### src/rtl/o_pixel_packer_pkg.sv
// Shared scope-side frame-buffer geometry for o_pixel_packer and the VGA-side reader.
// Holds default pixel depth, visible window size, address width and the
// pixels-per-word / words-per-line derivations so both sides agree on layout.
package o_pixel_packer_pkg;

  localparam int PIX_BITS_DEF   = 1;
  localparam int H_VISIBLE_DEF  = 576;
  localparam int V_VISIBLE_DEF  = 378;
  localparam int ADDR_W_DEF     = 15;
  localparam int FIFO_DEPTH_DEF = 4;

  // Pixels packed into one 16-bit frame-buffer word.
  function automatic int calc_ppw(input int pix_bits);
    return 16 / pix_bits;
  endfunction

  // Frame-buffer words per visible line.
  function automatic int calc_wpl(input int h_visible, input int pix_bits);
    return h_visible / calc_ppw(pix_bits);
  endfunction

  // Snapshot of a just-completed word, taken on the edge its last pixel is sampled.
  typedef struct packed {
    logic [15:0] data;
    logic [9:0]  word_x;
    logic [8:0]  y;
    logic        bank;
  } cmpl_t;

endpackage

### src/rtl/o_wr_fifo.sv
// Write-request FIFO with fall-through head. The head entry is presented
// combinationally while non-empty and reads as zero while empty.
// Push while full is refused unless a pop happens on the same edge.
module o_wr_fifo #(
  parameter int DEPTH = 4,
  parameter int W     = 31
) (
  input  logic                   clk,
  input  logic                   rst_n,
  input  logic                   push,
  input  logic [W-1:0]           wr_data,
  input  logic                   pop,
  output logic [W-1:0]           rd_data,
  output logic                   full,
  output logic                   empty,
  output logic [$clog2(DEPTH):0] count
);
  localparam int AW = $clog2(DEPTH);

  logic [W-1:0] mem_q [DEPTH];
  logic [AW:0]  wr_ptr_q, wr_ptr_d;
  logic [AW:0]  rd_ptr_q, rd_ptr_d;
  logic         do_push, do_pop;

  // Occupancy, accepted handshakes, pointer advance and head view.
  always_comb begin
    count    = wr_ptr_q - rd_ptr_q;
    full     = (count == (AW+1)'(DEPTH));
    empty    = (count == '0);
    do_pop   = pop & ~empty;
    do_push  = push & (~full | do_pop);
    wr_ptr_d = wr_ptr_q + {{AW{1'b0}}, do_push};
    rd_ptr_d = rd_ptr_q + {{AW{1'b0}}, do_pop};
    rd_data  = empty ? '0 : mem_q[rd_ptr_q[AW-1:0]];
  end

  // Pointer registers; clearing them empties the FIFO.
  always_ff @(posedge clk or negedge rst_n) begin
    if (!rst_n) begin
      wr_ptr_q <= '0;
      rd_ptr_q <= '0;
    end else begin
      wr_ptr_q <= wr_ptr_d;
      rd_ptr_q <= rd_ptr_d;
    end
  end

  // Storage; contents are meaningless until written so no reset is needed.
  always_ff @(posedge clk) begin
    if (do_push) mem_q[wr_ptr_q[AW-1:0]] <= wr_data;
  end

endmodule

### src/rtl/o_pixel_packer.sv
// Packs scope serial video into 16-bit frame-buffer words and queues
// address/data write requests toward the frame-buffer arbiter.
// Pipeline: last pixel sampled (edge N) -> pending word (N+1) -> FIFO (N+2).
// Optional build macro DOUBLE_BUFFER_EN: BANK toggles on each FRAME_START
// rising edge and tags WR_ADDR's MSB; otherwise BANK and the MSB stay 0.
module o_pixel_packer
  import o_pixel_packer_pkg::*;
#(
  parameter int PIX_BITS   = PIX_BITS_DEF,
  parameter int H_VISIBLE  = H_VISIBLE_DEF,
  parameter int V_VISIBLE  = V_VISIBLE_DEF,
  parameter int FIFO_DEPTH = FIFO_DEPTH_DEF,
  parameter int ADDR_W     = ADDR_W_DEF
) (
  input  logic                O_CLK,
  input  logic                RST_N,
  input  logic [9:0]          O_X,
  input  logic [8:0]          O_Y,
  input  logic                O_VISIBLE,
  input  logic [PIX_BITS-1:0] O_DATA,
  input  logic                FRAME_START,
  output logic                WR_VALID,
  input  logic                WR_READY,
  output logic [ADDR_W-1:0]   WR_ADDR,
  output logic [15:0]         WR_DATA,
  output logic                OVERFLOW,
  output logic                BANK
);
  localparam int PPW    = calc_ppw(PIX_BITS);
  localparam int WPL    = calc_wpl(H_VISIBLE, PIX_BITS);
  localparam int SLOT_W = $clog2(PPW);
  localparam int LIN_W  = ADDR_W - 1;
  localparam int CNT_W  = $clog2(FIFO_DEPTH) + 1;

  logic [15:0]       pack_q, pack_d, pack_ins;
  logic              fs_prev_q, fs_prev_d, fs_rise;
  logic              ovf_q, ovf_d;
  logic              bank_q, bank_d;
  logic [1:0]        vld_pipe_q, vld_pipe_d;
  cmpl_t             cmpl_q, cmpl_d;
  logic [ADDR_W-1:0] pend_addr_q, pend_addr_d;
  logic [15:0]       pend_data_q, pend_data_d;
  logic [SLOT_W-1:0] slot;
  logic              in_win, word_done;
  logic [LIN_W-1:0]  lin_addr;
  logic              fifo_full, fifo_empty, fifo_pop, fifo_push, drop;
  logic [CNT_W-1:0]  fifo_cnt;
  logic [ADDR_W+15:0] fifo_head;

  // Pixel qualification: slot comes from O_X so a glitch cannot skew later words.
  always_comb begin
    slot      = O_X[SLOT_W-1:0];
    in_win    = O_VISIBLE && (O_X < 10'(H_VISIBLE)) && (O_Y < 9'(V_VISIBLE));
    word_done = in_win & (&slot);
    fs_rise   = FRAME_START & ~fs_prev_q;
    pack_ins  = pack_q;
    pack_ins[int'(slot)*PIX_BITS +: PIX_BITS] = O_DATA;
  end

  // Pack register, frame-start edge tracking and bank selection.
  always_comb begin
    pack_d    = fs_rise ? '0 : (in_win ? pack_ins : pack_q);
    fs_prev_d = FRAME_START;
`ifdef DOUBLE_BUFFER_EN
    bank_d    = bank_q ^ fs_rise;
`else
    bank_d    = 1'b0;
`endif
  end

  // Completion snapshot (edge N) and pending word with its address (edge N+1).
  always_comb begin
    vld_pipe_d = {vld_pipe_q[0], word_done};
    cmpl_d     = cmpl_q;
    if (word_done) begin
      cmpl_d.data   = pack_ins;
      cmpl_d.word_x = O_X >> SLOT_W;
      cmpl_d.y      = O_Y;
      cmpl_d.bank   = bank_q;
    end
    lin_addr    = LIN_W'(cmpl_q.y) * LIN_W'(WPL) + LIN_W'(cmpl_q.word_x);
    pend_addr_d = pend_addr_q;
    pend_data_d = pend_data_q;
    if (vld_pipe_q[0]) begin
      pend_addr_d = {cmpl_q.bank, lin_addr};
      pend_data_d = cmpl_q.data;
    end
  end

  // FIFO push/pop and sticky overflow; a frame start wins over a same-cycle drop.
  always_comb begin
    fifo_pop  = WR_READY & ~fifo_empty;
    drop      = vld_pipe_q[1] & fifo_full & ~fifo_pop;
    fifo_push = vld_pipe_q[1] & ~drop;
    ovf_d     = fs_rise ? 1'b0 : (ovf_q | drop);
  end

  // State registers.
  always_ff @(posedge O_CLK or negedge RST_N) begin
    if (!RST_N) begin
      pack_q      <= '0;
      fs_prev_q   <= 1'b0;
      ovf_q       <= 1'b0;
      bank_q      <= 1'b0;
      vld_pipe_q  <= '0;
      cmpl_q      <= '0;
      pend_addr_q <= '0;
      pend_data_q <= '0;
    end else begin
      pack_q      <= pack_d;
      fs_prev_q   <= fs_prev_d;
      ovf_q       <= ovf_d;
      bank_q      <= bank_d;
      vld_pipe_q  <= vld_pipe_d;
      cmpl_q      <= cmpl_d;
      pend_addr_q <= pend_addr_d;
      pend_data_q <= pend_data_d;
    end
  end

  o_wr_fifo #(
    .DEPTH (FIFO_DEPTH),
    .W     (ADDR_W + 16)
  ) u_fifo (
    .clk     (O_CLK),
    .rst_n   (RST_N),
    .push    (fifo_push),
    .wr_data ({pend_addr_q, pend_data_q}),
    .pop     (fifo_pop),
    .rd_data (fifo_head),
    .full    (fifo_full),
    .empty   (fifo_empty),
    .count   (fifo_cnt)
  );

  assign WR_VALID = (fifo_cnt != '0);
  assign WR_ADDR  = fifo_head[ADDR_W+15:16];
  assign WR_DATA  = fifo_head[15:0];
  assign OVERFLOW = ovf_q;
  assign BANK     = bank_q;

endmodule

### config.mk
export PLATFORM = ihp-sg13g2
export DESIGN_NAME = o_pixel_packer
export DESIGN_NICKNAME = d
export VERILOG_FILES = /design/src/rtl/o_pixel_packer_pkg.sv /design/src/rtl/o_wr_fifo.sv /design/src/rtl/o_pixel_packer.sv
export SDC_FILE = /design/constraint.sdc
export NUM_CORES = 1
export LEC_CHECK = 0
export ABC_AREA = 1
export BUFFER_PORTS_ARGS = -buffer_cell sg13g2_buf_2
export CAP_MARGIN = 20
export CORE_MARGIN = 20
export CORE_UTILIZATION = 25
export DETAILED_ROUTE_END_ITERATION = 7
export SYNTH_ARGS = -nofsm -noshare
export SYNTH_HDL_FRONTEND = slang
export SYNTH_SLANG_ARGS = --single-unit
### constraint.sdc
create_clock -name O_CLK -period 1.5 [get_ports O_CLK]
set_clock_uncertainty 0.1 [all_clocks]
set_input_delay 0 -clock O_CLK [delete_from_list [all_inputs] [get_ports O_CLK]]
set_output_delay 0 -clock O_CLK [all_outputs]
set_load 0.05 [all_outputs]
==> results of run 1 <==
-- stage by stage --
step	instance area, µm²	power [mW]	util, %	hold slack, ps
2_1_floorplan	19000	11.6	-	-67.8
3_3_place_gp	20200	13.0	28.4	13.5
3_5_place_dp	20200	13.1	28.4	12.4
4_1_cts	22800	18.8	32.1	1.32
5_1_grt	24300	20.0	34.2	59.5
6_report	24300	19.2	34.2	24.0
-- cell usage in the layout, fill, tap and decap left out --
cell type,count
nand2_1,175
nand4_1,1
buf_2,56
nor2b_1,7
o21ai_1,211
tielo,2
nand2b_2,1
a22oi_1,1
mux2_1,19
dfrbpq_1,197
nor2_2,4
nor3_1,1
buf_1,110
buf_4,11
xnor2_1,20
nor2_1,20
dlygate4sd3_1,21
nand3_1,45
buf_16,45
tiehi,120
nand2_2,57
and2_2,1
nand3b_1,1
nor2b_2,3
nor3_2,1
inv_2,38
a21o_2,1
dfrbpq_2,9
a21oi_1,47
a21oi_2,3
a21o_1,30
and2_1,2
buf_8,77
nand2b_1,68
inv_1,100
xor2_1,8
-- sequential cells by signal (all words and copies together) (netlist names) --
name and flops:
OVERFLOW 1, cmpl_q 31, fs_prev_q 1, pack_q 15
pend_addr_q 14, pend_data_q 16, u_fifo.mem_q 120, u_fifo.rd_ptr_q 3
u_fifo.wr_ptr_q 3, vld_pipe_q 2
-- layer usage --
metal,routed length (µm),track usage [%],up-vias
Metal5,2,0,-
Metal4,352,0,2
Metal3,15300,7.78,89
Metal2,18500,10.7,3570
Metal1,-,-,4459
-- worst max-delay path by stage --
stage	from	end	slack [ps]	depth (start not counted)
after floorplan	cmpl_q[1]	pend_addr_q[13]	8	15
after global placement	u_fifo.rd_ptr_q[0]	WR_DATA[13]	10	9
after detailed placement	cmpl_q[4]	pend_addr_q[13]	-80	15
after CTS	u_fifo.wr_ptr_q[1]	WR_ADDR[0]	-20	11
after global routing	u_fifo.wr_ptr_q[1]	WR_ADDR[0]	-210	11
final	u_fifo.wr_ptr_q[1]	WR_ADDR[0]	-90	11
-- area by class of cell --
type / instances / share of cell area (%)
timing repair buffer: 287 / 17.6
clock buffer: 33 / 5.71
inverter: 137 / 3.34
sequential: 206 / 41.6
tie: 122 / 3.64
clock inverter: 1 / 0.0298
multi-input combinational: 727 / 28.1
-- what timing repair did --
item,4_1_cts,5_1_grt
setup buffers,27,33
resized for setup,136,179
pin swaps,10,25
setup endpoints to repair,65,179
endpoints found under the hold margin,28,0
hold buffers,21,0
-- report_power, final --
part / internal [mW] / switching (mW)
logic: 2.94 / 3.49
clock network: 2.94 / 1.58
registers: 8.08 / 0.192
-- cell families (layout without fill, tap and decap cells) --
group,Yosys count,count (layout)
simple gates,387,387
buf+inv,209,458
other cells,2,122
mux,19,19
flops,206,206
xor+xnor,28,28
compound gates,293,293
-- worst max-delay path: stages (launching register included) --
cell      delay, ps
dfrbpq_2        190
inv_2            30
a22oi_1         180
nor2b_2          70
xnor2_1         110
nand2b_1        130
inv_2            80
buf_8           110
buf_16           80
a21o_1           90
inv_2            40
buf_8            80
==> impl_metrics.env, run 1 <==
export IMPL_outcome="finished, violations left"
export IMPL_violations="negative setup slack"
export IMPL_instances_no_fill=1513
export IMPL_grt_use_total_pct=4.55
export IMPL_power_density_nw_per_um2=790
export IMPL_avgSynthCellArea_um2=15.8
export IMPL_r2r_end="u_fifo.mem_q[1][1]"
export IMPL_maxCapViolations=0
export IMPL_nNetsFinal=1537
export IMPL_h_tree_depth=2
export IMPL_path_class="flop to output pin"
export IMPL_grt_pass1_vias=8400
export IMPL_dp_cells=1403
export IMPL_path_max_fanout=8
export IMPL_tightestPinTransition_ps=233
export IMPL_netlist_top_cells_count="nand2_1 (220), o21ai_1 (211), dfrbpq_1 (206)"
export IMPL_multi_input_area_um2=6840
export IMPL_taps=0
export IMPL_tns_ps=-4490
export IMPL_fp_row_count=70
export IMPL_grt_max_degree=9
export IMPL_routed_wl_um=34100
export IMPL_num_io_pins=59
export IMPL_dp_worst_setup_slack_ps=-82.1
export IMPL_yosysSeqAreaShare_pct=55.7
export IMPL_synth_mux_area_share_pct=1.90
export IMPL_required_ps=1400
export IMPL_yosysUniqueCellTypes=28
export IMPL_synth_xor_area_share_pct=2.24
export IMPL_syn_cell_area_um2=18100
export IMPL_die_area_um2=95700
export IMPL_syn2layout_area_growth_pct=34.1
export IMPL_cp_end_kind="output pin"
export IMPL_core_um2=71100
export IMPL_hold_viol_final=0
export IMPL_worstHoldPathCells=6
export IMPL_worstPathArrival_ps=1490
export IMPL_netlist_instances=1144
export IMPL_clk_path_buf_depth=3
export IMPL_gp_congestion=0.482
export IMPL_yosys_register_bits=206
export IMPL_start_util_pct=25.5
export IMPL_cts_made_buffers=31
export IMPL_via_count=8120
export IMPL_finalCriticalPeriod_ps=1590
export IMPL_yosysWarnings=1
export IMPL_synth_comb_area_leader="simple AND/OR/NAND/NOR gates"
export IMPL_relSlewSlack_pct=90.7
export IMPL_timing_fmax_mhz=629
export IMPL_synthTopCellsByArea="dfrbpq_1 (56%), o21ai_1 (11%), nand2_1 (8.8%)"
export IMPL_drc=0
export IMPL_io_buffers=56
export IMPL_drv_fanout=0
export IMPL_fill_cells=4535
export IMPL_grt_overflow_total=0
export IMPL_synth_compound_area_share_pct=15.3
export IMPL_hold_start="O_X[3]"
export IMPL_numClockSinks=206
export IMPL_path_clk_slew_ps=30
export IMPL_p_leak_nw=3100
export IMPL_routedWlPerCell_um=22.5
export IMPL_rsz0062_at_grt="yes"
export IMPL_synth_simple_area_share_pct=17.1
export IMPL_hpwl_um=25300
export IMPL_antenna_found_initial=0
export IMPL_ant_nets=0
export IMPL_drtPass1Iterations=5
export IMPL_drtIter0Drc=353
export IMPL_r2r_start="u_fifo.wr_ptr_q[1]"
export IMPL_ff2ff_path_depth=13
export IMPL_setup_worst_path_start_class="flop"
export IMPL_grt_pass1_wl_um=52800
export IMPL_synth_ff_type="dfrbpq_1"
export IMPL_insertion_delay_ps=300
export IMPL_layout_drive_gt1_share_pct=20.3
export IMPL_cts_tree="done"
export IMPL_die_width_um=309
export IMPL_min_period_over_period_pct=106
export IMPL_synth_top_area_share_pct=55.7
export IMPL_seq_area_um2=10100
export IMPL_hold_end="pack_q[4]"
export IMPL_worstHoldPathType="primary input to flop"
export IMPL_viasPerCell=5.37
export IMPL_yosysMostFrequentCell="nand2_1"
export IMPL_clockRootBuffer="buf_8"
export IMPL_yosysTopAreaCell="dfrbpq_1"
export IMPL_slew_violations=0
export IMPL_setup_viol=111
export IMPL_max_vdd_ir_drop_v=0.0207
export IMPL_dieHeight_um=309
export IMPL_layout_setup_ws_ps=-90.5
export IMPL_antenna_cells=0
export IMPL_r2r_slack_ps=-80
Power figures use the tool's default switching activity.
==> run 2, diff against run 1 <==
--- a/config.mk
+++ b/config.mk
@@ -11,6 +11,7 @@
 export CORE_MARGIN = 20
 export CORE_UTILIZATION = 25
 export DETAILED_ROUTE_END_ITERATION = 7
+export PLACE_DENSITY_LB_ADDON = 0.1
 export SYNTH_ARGS = -nofsm -noshare
 export SYNTH_HDL_FRONTEND = slang
 export SYNTH_SLANG_ARGS = --single-unit
==> run 2 against run 1 <==
Net effect: power grew 0.79%; highest routed layer is now Metal4; final area grew 3.4%; first-iteration DRC count shrank 39%; the run still ends with negative setup slack unresolved; critical path type is now flop to flop.
==> impl_metrics.env, run 2 (synthesized netlist as in run 1, its figures left out) <==
export IMPL_worstPathArrival_ps=1700
export IMPL_cp_end_kind="flop"
export IMPL_timing_fmax_mhz=621
export IMPL_nNetsFinal=1571
export IMPL_min_period_over_period_pct=107
export IMPL_gp_congestion=0.486
export IMPL_grt_use_total_pct=4.93
export IMPL_num_io_pins=59
export IMPL_rsz0062_at_grt="yes"
export IMPL_layout_drive_gt1_share_pct=21.2
export IMPL_via_count=7981
export IMPL_cp_slowest_cell="dfrbpq_2"
export IMPL_hold_viol_final=0
export IMPL_relSlewSlack_pct=90.5
export IMPL_path_max_fanout=4
export IMPL_worstHoldPathCells=2
export IMPL_antenna_cells=0
export IMPL_r2r_end="pend_addr_q[13]"
export IMPL_routedWlPerCell_um=23.2
export IMPL_hold_start="FRAME_START"
export IMPL_insertion_delay_ps=300
export IMPL_clockRootBuffer="buf_8"
export IMPL_grt_pass1_vias=8490
export IMPL_clk_path_buf_depth=3
export IMPL_antenna_found_initial=0
export IMPL_routed_wl_um=36000
export IMPL_hold_slack_ps=68.5
export IMPL_path_class="flop to flop"
export IMPL_layout_commonest_cell="o21ai_1"
export IMPL_grt_max_degree=9
export IMPL_dieHeight_um=309
export IMPL_cts_made_buffers=31
export IMPL_die_width_um=309
export IMPL_grt_pass1_wl_um=55600
export IMPL_h_tree_depth=2
export IMPL_finalCriticalPeriod_ps=1610
export IMPL_outcome="finished, violations left"
export IMPL_fin_area_um2=25100
export IMPL_layout_setup_ws_ps=-110
export IMPL_layout_common_cells="o21ai_1 (211), dfrbpq_1 (197), buf_1 (147)"
export IMPL_ff2ff_path_depth=14
export IMPL_power_density_nw_per_um2=770
export IMPL_p_leak_nw=3030
export IMPL_drtIter0Drc=214
export IMPL_start_util_pct=25.5
export IMPL_startpoint="cmpl_q[4]"
export IMPL_taps=0
export IMPL_required_ps=1590
export IMPL_largest_register_ffs=120
export IMPL_setup_viol=72
export IMPL_fill_cells=4613
export IMPL_worstHoldPathType="primary input to flop"
export IMPL_max_vdd_ir_drop_v=0.0197
export IMPL_violations="negative setup slack"
export IMPL_tightestPinTransition_ps=238
export IMPL_maxCapViolations=0
export IMPL_core_um2=71100
export IMPL_setup_worst_path_start_class="flop"
export IMPL_viasPerCell=5.16
export IMPL_cts_tree="done"
export IMPL_hold_end="fs_prev_q"
export IMPL_drtPass1Iterations=6
export IMPL_slew_violations=0
export IMPL_critical_path_max_stage_delay_ps=200
export IMPL_place_area_um2=20500
export IMPL_hpwl_um=26700
export IMPL_syn2layout_area_growth_pct=38.7
export IMPL_drc=0
export IMPL_r2r_start="cmpl_q[4]"
export IMPL_crit_chain="xnor2_1, xnor2_1, buf_1, nand2_2, nand2_2, nand3_1, buf_1, nor3_2, nand2_2, nor2_1, a21oi_2, nand2_2, nand3_1, nand2_2"
export IMPL_io_buffers=56
export IMPL_path_clk_slew_ps=30
export IMPL_fp_row_count=70
export IMPL_grt_overflow_total=0
export IMPL_r2r_slack_ps=-110
export IMPL_numClockSinks=206
export IMPL_drv_fanout=0
export IMPL_cpMostUsedCell="nand2_2"
export IMPL_die_area_um2=95700
export IMPL_ant_nets=0
==> run 2: cell types whose count changed in the layout (fill, tap and decap cells not counted), moves of 5 or more <==
cell,previous run,this run
dlygate4sd3_1,21,26
buf_8,77,67
nand2_1,175,141
buf_16,45,61
buf_1,110,147
nand2_2,57,91
buf_2,56,41
==> run 2: how the worst max path moves through the flow <==
stage,end,slack [ps],cells past startpoint
floorplan,pend_addr_q[13],8,15
global placement,WR_DATA[13],-90,10
detailed placement,pend_addr_q[13],-80,13
CTS,WR_DATA[10],-90,12
global route,pend_addr_q[13],-240,14
finish,pend_addr_q[13],-110,14
==> run 2: cell type report <==
cell class / count / area, µm² / area share [%]
sequential: 206 / 10100 / 40.2
multi-input combinational: 727 / 6950 / 27.6
timing repair buffer: 321 / 5000 / 19.9
clock buffer: 33 / 1390 / 5.52
tie: 122 / 885 / 3.52
inverter: 137 / 807 / 3.21
clock inverter: 1 / 7.26 / 0.0289
==> run 2: power by group <==
| group | internal (mW) | switching [mW] |
|---|---|---|
| sequential | 8.07 | 0.187 |
| combinational | 3.03 | 3.48 |
| clock | 2.94 | 1.66 |
| total | 14.0 | 5.33 |
==> run 2: metrics by stage <==
step	power, mW	cells	util, %	setup slack [ps]	TNS, ps
2_1_floorplan	11.6	1264	-	8.07	0
3_3_place_gp	13.3	1424	28.9	-88.7	-715
3_5_place_dp	13.2	1424	28.9	-78.2	-659
4_1_cts	19.5	1542	33.2	-89.4	-1430
5_1_grt	20.4	1547	35.4	-237	-12630
6_report	19.4	1547	35.4	-110	-1460
==> run 2: worst max-delay path, delay by kind of cell, from the launching register on <==
family	cells	cell delay (ps)
buf+inv	2	220
flops	1	200
xor+xnor	2	260
simple gates	9	640
compound gates	1	70
==> run 2: repair_timing <==
item | CTS | global route
pin swaps | 15 | 19
setup buffers | 58 | 27
resized for setup | 152 | 181
hold buffers | 26 | 0
hold endpoints to repair | 36 | 0
endpoints found under the setup margin | 89 | 179
==> run 2: routing by layer <==
metal / global-route usage (%) / routed length, µm / vias to the layer above
Metal1: - / - / 4515
Metal2: 11.1 / 18700 / 3436
Metal3: 8.81 / 17200 / 30
Metal4: 0 / 106 / 0
Metal5: 0 / 0 / -
==> run 3, diff against run 2 <==
--- a/config.mk
+++ b/config.mk
@@ -9,7 +9,7 @@
 export BUFFER_PORTS_ARGS = -buffer_cell sg13g2_buf_2
 export CAP_MARGIN = 20
 export CORE_MARGIN = 20
-export CORE_UTILIZATION = 25
+export CORE_UTILIZATION = 30
 export DETAILED_ROUTE_END_ITERATION = 7
 export PLACE_DENSITY_LB_ADDON = 0.1
 export SYNTH_ARGS = -nofsm -noshare
==> run 3 against run 2 <==
Net effect: the run still ends with negative setup slack unresolved; critical path type unchanged; first-iteration DRC count shrank 2.8%; highest routed layer unchanged; global-route usage increased by 0.44 points; combinational power fell by 3.1%; non-clock buffer count decreased by 58; clock power is essentially flat; sequential power hardly changed; via count decreased by 2.1%.
==> impl_metrics.env, run 3 (synthesized netlist as in run 1, its figures left out) <==
export IMPL_viasPerCell=5.25
export IMPL_num_io_pins=59
export IMPL_io_buffers=56
export IMPL_clockRootBuffer="buf_8"
export IMPL_ant_nets=0
export IMPL_routedWlPerCell_um=22.7
export IMPL_insertion_delay_ps=300
export IMPL_drc=0
export IMPL_setup_viol=5
export IMPL_die_area_um2=81700
export IMPL_use_metal3_pct=9.74
export IMPL_critical_path_endpoint="u_fifo.mem_q[0][13]"
export IMPL_maxCapViolations=0
export IMPL_p_switching_mw=5.20
export IMPL_max_vdd_ir_drop_v=0.0151
export IMPL_h_tree_depth=2
export IMPL_grtUsagemetal2_pct=11.9
export IMPL_violations="negative setup slack"
export IMPL_grt_pass1_wl_um=52000
export IMPL_clk_path_buf_depth=3
export IMPL_p_leak_nw=2360
export IMPL_cp_end_kind="flop"
export IMPL_via_count=7815
export IMPL_grt_max_degree=9
export IMPL_required_ps=1580
export IMPL_cts_tree="done"
export IMPL_taps=0
export IMPL_grt_most_used_layer="Metal2"
export IMPL_r2r_slack_ps=-10
export IMPL_min_period_over_period_pct=101
export IMPL_nNetsFinal=1513
export IMPL_outcome="finished, violations left"
export IMPL_layout_commonest_cell="o21ai_1"
export IMPL_r2r_start="u_fifo.wr_ptr_q[1]"
export IMPL_syn2layout_area_growth_pct=32.2
export IMPL_antenna_found_initial=0
export IMPL_path_clk_slew_ps=30
export IMPL_seq_area_um2=10100
export IMPL_setup_worst_path_start_class="flop"
export IMPL_start_util_pct=30.6
export IMPL_layout_setup_ws_ps=-9.51
export IMPL_routed_wl_um=33800
export IMPL_r2r_end="u_fifo.mem_q[0][13]"
export IMPL_layout_drive_gt1_share_pct=20.2
export IMPL_relSlewSlack_pct=90.9
export IMPL_timing_fmax_mhz=662
export IMPL_layout_common_cells="o21ai_1 (211), dfrbpq_1 (198), nand2_1 (165)"
export IMPL_fp_row_count=64
export IMPL_path_max_fanout=8
export IMPL_drtPass1Iterations=4
export IMPL_numClockSinks=206
export IMPL_slew_violations=0
export IMPL_comb_power_share_pct=33.0
export IMPL_hold_start="O_VISIBLE"
export IMPL_antenna_cells=0
export IMPL_drtIter0Drc=208
export IMPL_dieHeight_um=286
export IMPL_grt_use_total_pct=5.37
export IMPL_fin_area_um2=24000
export IMPL_dp_cells=1411
export IMPL_grt_overflow_total=0
export IMPL_path_class="flop to flop"
export IMPL_finalCriticalPeriod_ps=1510
export IMPL_tightestPinTransition_ps=228
export IMPL_instances_no_fill=1489
export IMPL_place_area_um2=20300
export IMPL_worstPathArrival_ps=1590
export IMPL_p_int_mw=13.9
export IMPL_dp_worst_setup_slack_ps=-112
export IMPL_startpoint="u_fifo.wr_ptr_q[1]"
export IMPL_pwr_share_seq_pct=43.1
export IMPL_core_um2=59300
export IMPL_fill_cells=3727
export IMPL_cts_made_buffers=31
export IMPL_multi_input_area_um2=6870
export IMPL_p_sw_share_pct=27.2
export IMPL_pwr_share_clk_pct=23.9
export IMPL_power_density_nw_per_um2=799
export IMPL_gp_congestion=0.487
export IMPL_ff2ff_path_depth=13
export IMPL_drv_fanout=0
export IMPL_grtUsagemetal4_pct=0
export IMPL_rsz0062_at_grt="yes"
export IMPL_grt_pass1_vias=8314
export IMPL_p_total_mw=19.1
export IMPL_hold_viol_final=0
export IMPL_hpwl_um=25300
export IMPL_largest_register_ffs=120
export IMPL_die_width_um=286
export IMPL_worstHoldPathType="primary input to flop"
==> run 3: cell types whose count changed in the layout (fill, tap and decap cells not counted), sizes merged <==
cell / delta
buf: -53
dlygate4sd3: -5
==> run 3: area by class of cell <==
cell class | count | share of cell area [%]
clock inverter | 1 | 0.0303
sequential | 206 | 42.2
timing repair buffer | 263 | 16.2
tie | 122 | 3.69
multi-input combinational | 727 | 28.7
inverter | 137 | 3.43
clock buffer | 33 | 5.79
==> run 3: stage by stage <==
stage / hold WS (ps) / util [%] / setup TNS [ps]
floorplan: -67.8 / - / 0
global placement: -0.407 / 34.1 / -1380
detailed placement: 2.43 / 34.1 / -3370
CTS: 2.06 / 38.2 / -176
global route: 35.8 / 40.4 / -5110
finish: 15.5 / 40.4 / -28.2
==> run 3: worst max-delay path: stages, from the launching register on <==
cell	delay, ps
dfrbpq_2	200
inv_2	30
a22oi_1	110
nand2_1	90
a21oi_2	90
nand4_1	140
and2_2	140
buf_1	80
nand3_1	70
buf_8	100
buf_16	80
buf_8	80
nand2_1	50
o21ai_1	40
==> run 3: how the worst min path moves through the flow <==
stage / to / depth (start not counted) / slack (ps)
6_report: cmpl_q[2] / 6 / 20
5_1_grt: fs_prev_q / 2 / 40
4_1_cts: pack_q[9] / 6 / 2
3_5_place_dp: fs_prev_q / 1 / 2
3_3_place_gp: fs_prev_q / 1 / -0.4
2_1_floorplan: fs_prev_q / 0 / -70
==> run 3: routing by layer <==
metal | share of wire [%] | wire length [µm] | up-vias
Metal2 | 52 | 17500 | 3386
Metal3 | 48 | 16300 | 18
Metal4 | 0.20 | 66 | 0
Metal5 | 0 | 0 | -
Metal1 | - | - | 4411
==> run 3: repair_timing <==
item                                   CTS  global route
endpoints found under the hold margin   31             0
gates resized for setup                117           187
hold buffers                            21             0
setup endpoints to repair              100           151
setup buffers                           11            19
pin swaps                                9            19
==> run 3: power groups by stage <==
stage	logic, mW	clock network, mW	registers, mW
after floorplan	3.33	0	8.25
after global placement	4.84	0	8.29
after detailed placement	4.84	0	8.30
after CTS	5.78	4.69	8.25
after global routing	6.86	4.88	8.29
final	6.31	4.58	8.25
